## config.mk

```make
export PLATFORM = asap7
export DESIGN_NAME = vid_timing_gen
export DESIGN_NICKNAME = d
export VERILOG_FILES = /design/src/rtl/vid_timing_gen.sv
export SDC_FILE = /design/constraint.sdc
export NUM_CORES = 1
export LEC_CHECK = 0
export BUFFER_PORTS_ARGS = -buffer_cell BUFx2_ASAP7_75t_R
export CAP_MARGIN = 20
export CORE_MARGIN = 2
export CORE_UTILIZATION = 35
export CORNER = BC
export DETAILED_ROUTE_END_ITERATION = 12
export PLACE_DENSITY = 0.57
export RECOVER_POWER = 100
export SLEW_MARGIN = 20
export SYNTH_ARGS = -nofsm -noshare
export SYNTH_HDL_FRONTEND = slang
export SYNTH_SLANG_ARGS = --single-unit
```

## constraint.sdc

```tcl
# times in ps, capacitances in fF
create_clock -name clk_pix -period 320 [get_ports clk_pix]
set_clock_uncertainty 10 [all_clocks]
set_input_delay 16 -clock clk_pix [delete_from_list [all_inputs] [get_ports clk_pix]]
set_output_delay 16 -clock clk_pix [all_outputs]
set_load 5 [all_outputs]
```

## src/rtl/vid_timing_gen.sv

```systemverilog
// Programmable raster timing generator with frame-synchronous timing updates.
// Ports: clk_pix/reset (sync, active-low), pix_en advance enable, cfg_* timing
//   inputs captured by cfg_load, cfg_pending flag, registered sx/sy position,
//   hsync/vsync/de, line_start/frame_start strobes, and frame_cnt when the
//   VTG_FRAME_CNT_EN macro is defined.
module vid_timing_gen #(
    parameter int unsigned CW         = 12,
    parameter int unsigned DEF_HA_END = 639,
    parameter int unsigned DEF_HS_STA = 655,
    parameter int unsigned DEF_HS_END = 751,
    parameter int unsigned DEF_LINE   = 799,
    parameter int unsigned DEF_VA_END = 479,
    parameter int unsigned DEF_VS_STA = 489,
    parameter int unsigned DEF_VS_END = 491,
    parameter int unsigned DEF_SCREEN = 524,
    parameter bit          DEF_HPOL   = 1'b0,
    parameter bit          DEF_VPOL   = 1'b0
) (
    input  logic          clk_pix,
    input  logic          reset,
    input  logic          pix_en,
    input  logic [CW-1:0] cfg_ha_end,
    input  logic [CW-1:0] cfg_hs_sta,
    input  logic [CW-1:0] cfg_hs_end,
    input  logic [CW-1:0] cfg_line,
    input  logic [CW-1:0] cfg_va_end,
    input  logic [CW-1:0] cfg_vs_sta,
    input  logic [CW-1:0] cfg_vs_end,
    input  logic [CW-1:0] cfg_screen,
    input  logic          cfg_hpol,
    input  logic          cfg_vpol,
    input  logic          cfg_load,
    output logic          cfg_pending,
    output logic [CW-1:0] sx,
    output logic [CW-1:0] sy,
    output logic          hsync,
    output logic          vsync,
    output logic          de,
    output logic          line_start,
`ifdef VTG_FRAME_CNT_EN
    output logic [15:0]   frame_cnt,
`endif
    output logic          frame_start
);

    typedef struct packed {
        logic [CW-1:0] ha_end;
        logic [CW-1:0] hs_sta;
        logic [CW-1:0] hs_end;
        logic [CW-1:0] line;
        logic [CW-1:0] va_end;
        logic [CW-1:0] vs_sta;
        logic [CW-1:0] vs_end;
        logic [CW-1:0] screen;
        logic          hpol;
        logic          vpol;
    } tset_t;

    localparam tset_t DEF = '{
        ha_end: CW'(DEF_HA_END), hs_sta: CW'(DEF_HS_STA),
        hs_end: CW'(DEF_HS_END), line:   CW'(DEF_LINE),
        va_end: CW'(DEF_VA_END), vs_sta: CW'(DEF_VS_STA),
        vs_end: CW'(DEF_VS_END), screen: CW'(DEF_SCREEN),
        hpol:   DEF_HPOL,        vpol:   DEF_VPOL
    };

    tset_t cfg_in;
    tset_t act_q, act_d, pend_q, pend_d;
    logic pflag_q, pflag_d;
    logic [CW-1:0] hc_q, hc_d, vc_q, vc_d;
    logic [CW-1:0] sx_q, sx_d, sy_q, sy_d;
    logic hs_q, hs_d, vs_q, vs_d, de_q, de_d, ls_q, ls_d, fs_q, fs_d;
    logic hwrap, vwrap, fb, hraw, vraw;
`ifdef VTG_FRAME_CNT_EN
    logic [15:0] fcnt_q, fcnt_d;
`endif

    assign cfg_in = '{
        ha_end: cfg_ha_end, hs_sta: cfg_hs_sta,
        hs_end: cfg_hs_end, line:   cfg_line,
        va_end: cfg_va_end, vs_sta: cfg_vs_sta,
        vs_end: cfg_vs_end, screen: cfg_screen,
        hpol:   cfg_hpol,   vpol:   cfg_vpol
    };

    always_comb begin
        // >= so counters left beyond a shrunken limit still wrap
        hwrap = hc_q >= act_q.line;
        vwrap = vc_q >= act_q.screen;
        fb    = pix_en & hwrap & vwrap;
        hraw  = (hc_q >= act_q.hs_sta) & (hc_q < act_q.hs_end);
        vraw  = (vc_q >= act_q.vs_sta) & (vc_q < act_q.vs_end);

        hc_d = hc_q;
        vc_d = vc_q;
        sx_d = sx_q;
        sy_d = sy_q;
        hs_d = hs_q;
        vs_d = vs_q;
        de_d = de_q;
        ls_d = 1'b0;
        fs_d = 1'b0;
        if (pix_en) begin
            hc_d = hwrap ? '0 : hc_q + 1'b1;
            if (hwrap) begin
                vc_d = vwrap ? '0 : vc_q + 1'b1;
            end
            sx_d = hc_q;
            sy_d = vc_q;
            hs_d = ~(hraw ^ act_q.hpol);
            vs_d = ~(vraw ^ act_q.vpol);
            de_d = (hc_q <= act_q.ha_end) & (vc_q <= act_q.va_end);
            ls_d = hc_q == '0;
            fs_d = (hc_q == '0) & (vc_q == '0);
        end

        // boundary applies the previously captured set; a coincident
        // load refills pending and keeps the flag up
        act_d   = (fb & pflag_q) ? pend_q : act_q;
        pend_d  = cfg_load ? cfg_in : pend_q;
        pflag_d = cfg_load | (pflag_q & ~fb);
`ifdef VTG_FRAME_CNT_EN
        fcnt_d = fcnt_q + 16'(fb);
`endif
    end

    always_ff @(posedge clk_pix) begin
        if (!reset) begin
            act_q   <= DEF;
            pend_q  <= DEF;
            pflag_q <= 1'b0;
            hc_q    <= '0;
            vc_q    <= '0;
            sx_q    <= '0;
            sy_q    <= '0;
            hs_q    <= ~DEF_HPOL;
            vs_q    <= ~DEF_VPOL;
            de_q    <= 1'b0;
            ls_q    <= 1'b0;
            fs_q    <= 1'b0;
`ifdef VTG_FRAME_CNT_EN
            fcnt_q  <= '0;
`endif
        end else begin
            act_q   <= act_d;
            pend_q  <= pend_d;
            pflag_q <= pflag_d;
            hc_q    <= hc_d;
            vc_q    <= vc_d;
            sx_q    <= sx_d;
            sy_q    <= sy_d;
            hs_q    <= hs_d;
            vs_q    <= vs_d;
            de_q    <= de_d;
            ls_q    <= ls_d;
            fs_q    <= fs_d;
`ifdef VTG_FRAME_CNT_EN
            fcnt_q  <= fcnt_d;
`endif
        end
    end

    assign cfg_pending = pflag_q;
    assign sx          = sx_q;
    assign sy          = sy_q;
    assign hsync       = hs_q;
    assign vsync       = vs_q;
    assign de          = de_q;
    assign line_start  = ls_q;
    assign frame_start = fs_q;
`ifdef VTG_FRAME_CNT_EN
    assign frame_cnt   = fcnt_q;
`endif

endmodule
```

==> run summary, run 1 <==
* **capture instance of the worst register-to-register path** act_q[30]$_SDFFE_PN0P_
* **final number of hold-violating endpoints** 0
* **final setup vio count** 0
* **family with the most delay on the worst path** compound AO/OA/AOI/OAI gates
* **Max H-tree Level** 1
* **most used cell along the critical path** OA211x2
* **length of routed wiring on M2** 1.89 mm
* **average size of a mapped cell** 0.132 um2
* **drt first pass iters** 4
* **placed cell area** 187 um2
* **Crit path arrival time** 348 ps
* **cells traversed along the worst timing path** XNOR2x1 > OA211x2 > OA211x2 > OA211x2 > AOI211x1 > AO211x2 > BUFx6f > OR2x2 > OA211x2
* **iteration-0 DRC count of the detailed router** 332
* **total length of routed wires** 3.95 mm
* **fraction of final layout cells with drive strength greater than 1** 52.4%
* **Achievable Freq** 3270 MHz
* **die width** 26.4 um
* **TritonCTS clock tree** done
* **Final Max Tran Viols** 0
* **number of buffers created by CTS** 15
* **Initial Util** 35.4%
* **port bufs** 131
* **half-perimeter wire length after detailed placement** 2.85 mm
* **M3 wire length** 1.71 mm
* **RSZ-0062 raised after global routing** false
* **Worst EP required** 362 ps
* **pin count of the biggest net entering global routing** 77
* **classification of the worst setup path** flop to flop
* **Longest Clk Path Bufs** 3
* **synthesis warning total** 1
* **maximum capacitance violations** 0
* **Filler Cell Count** 2554
* **global route total overflow** 0
* **power per unit of standard cell area** 11600 nW/um2
* **final core utilization** 44.1%
* **overall via count from detail_route** 12900
* **vertical die dimension** 26.4 um
* **number of flip-flops and latches in the synthesized netlist** 250
* **Final Instance Area** 218 um2
* **root cell of the clock tree** BUFx8
* **Max stage delay cell, worst path** DFFHQNx1
* **type of the tightest min-delay check** input port to flop
* **# nets final** 1867
* **postcts setup bufs** 0
* **routability cong.** 0.555
* **end of the critical path** act_q[30]$_SDFFE_PN0P_
* **clock sink count** 250
* **Antenna Nets Post-Route** 0
* **peak supply drop** 0.00470 V
* **clock-pin transition on the worst setup and hold timing paths** 16 ps
* **type of element launching the critical path** flop
* **highest net fanout along the worst path** 52
* **setup slack at placement** 20.1 ps
* **area of the core** 494 um2
* **remaining routing DRC violations** 0
* **top cells by area in the synthesized netlist** DFFHQNx1 42%, OA211x2 8.9%, NAND2x1 8.6%, XNOR2x2 4.6%, AOI21x1 4.1%
* **overall die area** 695 um2
* **later-pin clock latency in the skew report** 65 ps
* **global-route total usage across every layer** 6.61%
* **Post-Route Setup TNS** 0 ps
* **number of global-route vias before repair** 11900
* **number of nets produced by synthesis** 1427
* **sequential share of the synthesized area** 41.7%
* **transition time of the tightest slew-check pin** 303 ps
* **fraction of the cycle the final worst path needs** 95.5%
* **post-synth top area share** 41.7%
* **cell type contributing the most total cell area after synthesis** DFFHQNx1
* **Critical Path Max Stage Delay** 48 ps
* **fin crit period** 306 ps
* **critical path capture point type** flop
* **cell leakage power** 0.148 uW
* **Routed wire per std cell** 2.04 um
* **slack of the worst reg-to-reg path** 14 ps
* **Synth top cells by count** 250 x DFFHQNx1, 172 x NAND2x1, 133 x OA211x2
* **post-synthesis instance area** 175 um2
* **cell depth of the worst setup path** 9
* **post-synthesis cell count** 1325
* **per-cell via count in the routed design** 6.66
* **worst reg-to-reg path cell count** 9
* **M4 layer wire length in the routed design** 255 um
* **Slew HR** 5.39%
* **I/O pin cnt** 132
* **fraction of synthesis flops using an asynchronous set or reset pin** 0%
* **row count** 82
* **critical path launch point** act_q[61]$_SDFFE_PN0P_
* **post-route worst setup slack** 14.4 ps
* **antenna diode count** 0
* **startpoint of the worst-slack reg-to-reg timing path** act_q[61]$_SDFFE_PN0P_
* **number of buffers and inverters on the critical path** 1
* **area growth from synthesis to layout** 24.5%
* **result of the run** complete, no violations
* **flip-flop cell with the highest count after synthesis** DFFHQNx1
* **Cell variety after synth** 37
* **first-pass GRT wire length** 6.15 mm
* **most repeated cell in the gate-level netlist after synthesis** DFFHQNx1
-- worst min-delay path: cells and delay by family --
kind	cells	cell delay [ps]
AOI/OAI and AO/OA	1	21
buffers and inverters	4	48
-- how the worst min path moves through the flow --
stage / start / to / slack [ps] / cells past startpoint
finish: cfg_vs_end[11] / pend_q[25]$_SDFFE_PN0P_ / 0.4 / 5
global route: cfg_vpol / pend_q[0]$_SDFFE_PN0P_ / 0.3 / 5
CTS: cfg_line[10] / pend_q[60]$_SDFFE_PN0P_ / -4 / 5
floorplan: cfg_screen[8] / pend_q[10]$_SDFFE_PN0P_ / 17 / 1
detailed placement: cfg_screen[5] / pend_q[7]$_SDFFE_PN0P_ / 28 / 2
global placement: cfg_hs_end[4] / pend_q[66]$_SDFFE_PN0P_ / 28 / 2
-- routing by layer --
metal  global-route usage [%]  up-vias  part of all wire [%]
M1                          -     5331                     -
M2                       17.3     7039                    48
M3                       12.0      449                    43
M4                       1.68       78                   6.5
M5                       1.31        0                   2.5
M6                          0        0                     0
M7                          0        -                     0
-- where the power goes --
| group | switching, uW | leakage (uW) | internal, uW |
|---|---|---|---|
| Sequential | 23.2 | 0.0370 | 1210 |
| Combinational | 128 | 0.105 | 178 |
| Clock | 441 | 0.00631 | 536 |
-- area by class of cell --
type / instances / area (um2) / share of cell area, %
multi-input combinational: 850 / 89.1 / 40.9
sequential: 250 / 72.9 / 33.5
timing repair buffer: 522 / 38.8 / 17.8
clock buffer: 21 / 5.95 / 2.73
inverter: 126 / 5.53 / 2.54
tap: 164 / 4.78 / 2.20
clock inverter: 4 / 0.846 / 0.388
-- kinds of logic after synthesis --
logic type / Yosys count / share of synthesized area [%]
fa+ha+maj: 18 / 1.35
buf+inv: 225 / 7.47
compound gates: 334 / 22.0
flops: 250 / 41.7
xor+xnor: 54 / 4.97
simple gates: 444 / 22.6
-- stage by stage --
| step | std cells | hold slack (ps) | total power [uW] |
|---|---|---|---|
| after floorplan | 1325 | 16.7 | 1430 |
| after global placement | 1568 | 28.3 | 1490 |
| after detailed placement | 1568 | 28.3 | 1490 |
| after CTS | 1912 | -4.15 | 2530 |
| after global routing | 1937 | 0.338 | 2580 |
| final | 1937 | 0.358 | 2520 |
-- repair_timing --
| action | in CTS | in global routing |
|---|---|---|
| hold endpoints to repair | 123 | 25 |
| resized for setup | 0 | 0 |
| hold buffers | 319 | 25 |
-- sequential cells by signal (all words and copies together) (netlist names) --
name,cells
hsync,1
pend_q,98
cfg_pending,1
frame_start,1
vc_q,12
de,1
hc_q,12
sy,12
sx,12
line_start,1
act_q,98
vsync,1
-- placed cells by master (no fill, tap or decap), drive strengths merged, types with 3 or more instances in the layout --
master,synthesis,layout
AND2,73,73
OR3,14,14
OAI21,8,8
AOI21,62,62
OR2,79,79
AOI22,4,4
AO22,26,26
OA211,133,133
XNOR2,52,52
AO21,67,67
AND3,72,72
DFFHQN,250,250
NAND2,172,172
INV,126,128
AND4,15,15
AO221,4,4
NOR2,5,5
OR5,3,3
OR4,4,4
MAJ,18,18
OA22,5,5
AND5,5,5
OA21,13,13
BUF,99,543
(Power assumes the default switching activity.)
==> run 2, diff against run 1 <==
Clock period 320 ps to 395 ps, I/O delays scaled along.
==> run 2 against run 1 <==
  * The run now ends with capacitance limit, slew limit unresolved
  * Register-to-register slack improved by 27 ps
  * Sequential power fell by 19%
  * Global-route usage rose by 0.081 points
  * First-iteration DRC count rose by 24%
  * Sequential share of layout area rose by 0.48 points
  * Combinational power fell by 19%
  * Maximum frequency fell by 13%
  * Critical path depth did not move
  * Clock power fell by 21%
  * Via count barely moved
  * Total power fell by 20%
  * Largest cell class unchanged
  * Final cell count fell by 1.3%
==> run summary, run 2 (synthesis results as in run 1) <==
* **final number of hold-violating endpoints** 0, unchanged
* **RSZ-0062 raised after global routing** false, unchanged
* **port bufs** 131, unchanged
* **slack of the worst reg-to-reg path** 42 ps, was 14 ps
* **most frequent cells in the layout** 482 x BUFx2, 250 x DFFHQNx1, 172 x NAND2x1, 133 x OA211x2, 126 x INVx1, was 491 x BUFx2, 250 x DFFHQNx1, 172 x NAND2x1, 133 x OA211x2, 125 x INVx1
* **per-cell via count in the routed design** 6.75, was 6.66
* **total length of routed wires** 3.95 mm, unchanged
* **clock sink count** 250, unchanged
* **critical path capture point type** flop, unchanged
* **Longest Clk Path Bufs** 3, unchanged
* **later-pin clock latency in the skew report** 66 ps, was 65 ps
* **classification of the worst setup path** flop to flop, unchanged
* **row count** 82, unchanged
* **TritonCTS clock tree** done, unchanged
* **half-perimeter wire length after detailed placement** 2.80 mm, was 2.85 mm
* **die width** 26.4 um, unchanged
* **transition time of the tightest slew-check pin** 345 ps, was 303 ps
* **total power consumption of the routed design** 2020 uW, was 2520 uW
* **first-pass GRT wire length** 6.23 mm, was 6.15 mm
* **setup slack at placement** 61.3 ps, was 20.1 ps
* **number of global-route vias before repair** 11900, about the same
* **pin count of the biggest net entering global routing** 106, was 77
* **global-route total usage across every layer** 6.69%, was 6.61%
* **instance count after placement with tap cells included** 1547, was 1568
* **fraction of the cycle the final worst path needs** 89.4%, was 95.5%
* **# nets final** 1840, was 1867
* **vertical die dimension** 26.4 um, unchanged
* **Final Max Tran Viols** 105, was 0
* **placed cell area** 184 um2, was 187 um2
* **clock-pin transition on the worst setup and hold timing paths** 14 ps, was 16 ps
* **Routed wire per std cell** 2.07 um, was 2.04 um
* **remaining routing DRC violations** 0, unchanged
* **Initial Util** 35.4%, unchanged
* **Antenna Nets Post-Route** 0, unchanged
* **registers with the most flip-flops** act_q (98), pend_q (98), unchanged
* **root cell of the clock tree** BUFx8, unchanged
* **fin crit period** 353 ps, was 306 ps
* **overall via count from detail_route** 12900, about the same
* **footprint of the flip-flops and latches** 72.9 um2, unchanged
* **area of the core** 494 um2, unchanged
* **Achievable Freq** 2830 MHz, was 3270 MHz
* **fraction of final layout cells with drive strength greater than 1** 51.6%, was 52.4%
* **Multi-input gate area** 89.0 um2, was 89.1 um2
* **post-route worst setup slack** 41.8 ps, was 14.4 ps
* **Max H-tree Level** 1, unchanged
* **I/O pin cnt** 132, unchanged
* **Crit path arrival time** 396 ps, was 348 ps
* **maximum capacitance violations** 1, was 0
* **cts repair resizes** 0, unchanged
* **global route total overflow** 0, unchanged
* **Worst EP required** 438 ps, was 362 ps
* **drt first pass iters** 6, was 4
* **result of the run** finished, violations left, was complete, no violations
* **type of element launching the critical path** flop, unchanged
* **overall die area** 695 um2, unchanged
* **area growth from synthesis to layout** 22.7%, was 24.5%
* **Filler Cell Count** 2499, was 2554
* **failing checks** capacitance limit, slew limit
* **type of the tightest min-delay check** input port to flop, unchanged
* **antenna diode count** 0, unchanged
* **number of buffers created by CTS** 15, unchanged
* **routability cong.** 0.563, was 0.555
* **cell leakage power** 0.145 uW, was 0.148 uW
* **final setup vio count** 0, unchanged
* **power per unit of standard cell area** 9400 nW/um2, was 11600 nW/um2
* **Slew HR** -7.92%, was 5.39%
* **peak supply drop** 0.00350 V, was 0.00470 V
* **iteration-0 DRC count of the detailed router** 411, was 332
* **Final Instance Area** 215 um2, was 218 um2
* **Post-Route Setup TNS** 0 ps, unchanged
* **final standard cell count with taps included and fillers excluded** 1911, was 1937
* **highest net fanout along the worst path** 32, was 52
* **most frequent standard cell in the layout excluding fill and tap cells** BUFx2, unchanged
[run 2: cell count changes in the layout (fill, tap and decap cells not counted), sizes merged]
cell / change
BUF: -28
INV: +4
CKINVDC: -2
[run 2: where the power goes]
| group | internal (uW) | switching [uW] | leakage (uW) |
|---|---|---|---|
| Combinational | 146 | 102 | 0.102 |
| Clock | 413 | 356 | 0.00601 |
| Sequential | 982 | 19.7 | 0.0370 |
| Total | 1540 | 477 | 0.145 |
[run 2: layout make-up]
| cell class | count | area share [%] |
|---|---|---|
| flip-flops and latches | 250 | 33.9 |
| well taps | 164 | 2.23 |
| clock inverters | 6 | 0.251 |
| multi-input cells | 850 | 41.4 |
| inverters | 126 | 2.57 |
| repair buffers | 495 | 16.9 |
| clock buffers | 20 | 2.62 |
[run 2: stage by stage]
step                util [%]  hold slack, ps
global route            43.5           0.139
detailed placement      37.4            32.0
finish                  43.5            2.70
CTS                     43.3           -3.14
floorplan                  -            20.5
global placement        37.4            31.9
[run 2: path summary, 6_finish.rpt]
check | startpoint | to | depth (start not counted)
min | cfg_vs_sta[11] | pend_q[37]$_SDFFE_PN0P_ | 5
max | hc_q[9]$_SDFFE_PN0P_ | act_q[2]$_SDFFE_PN0P_ | 9
max reg2reg | hc_q[9]$_SDFFE_PN0P_ | act_q[2]$_SDFFE_PN0P_ | 9
min reg2reg | pend_q[31]$_SDFFE_PN1P_ | act_q[31]$_SDFFE_PN1P_ | 2
[run 2: what timing repair did]
| action | CTS | global route |
|---|---|---|
| setup buffers | 0 | 0 |
| hold buffers | 315 | 23 |
| hold endpoints to repair | 103 | 23 |
[run 2: critical path, cell delays in order (launching register included)]
cell and delay (ps):
DFFHQNx1 46, INVx1 28, OA211x2 30, OA211x2 27, OA211x2 28, AOI211x1 18, AO211x2 39, BUFx2 51
OR2x2 27, OA211x2 19
[run 2: per-layer routing]
| layer | up-vias | wire length [um] | global-route usage, % |
|---|---|---|---|
| M7 | - | 0 | 0 |
| M6 | 0 | 0 | 0 |
| M5 | 0 | 115 | 1.43 |
| M4 | 87 | 253 | 1.51 |
| M3 | 439 | 1710 | 12.0 |
| M2 | 7088 | 1870 | 17.8 |
| M1 | 5279 | - | - |
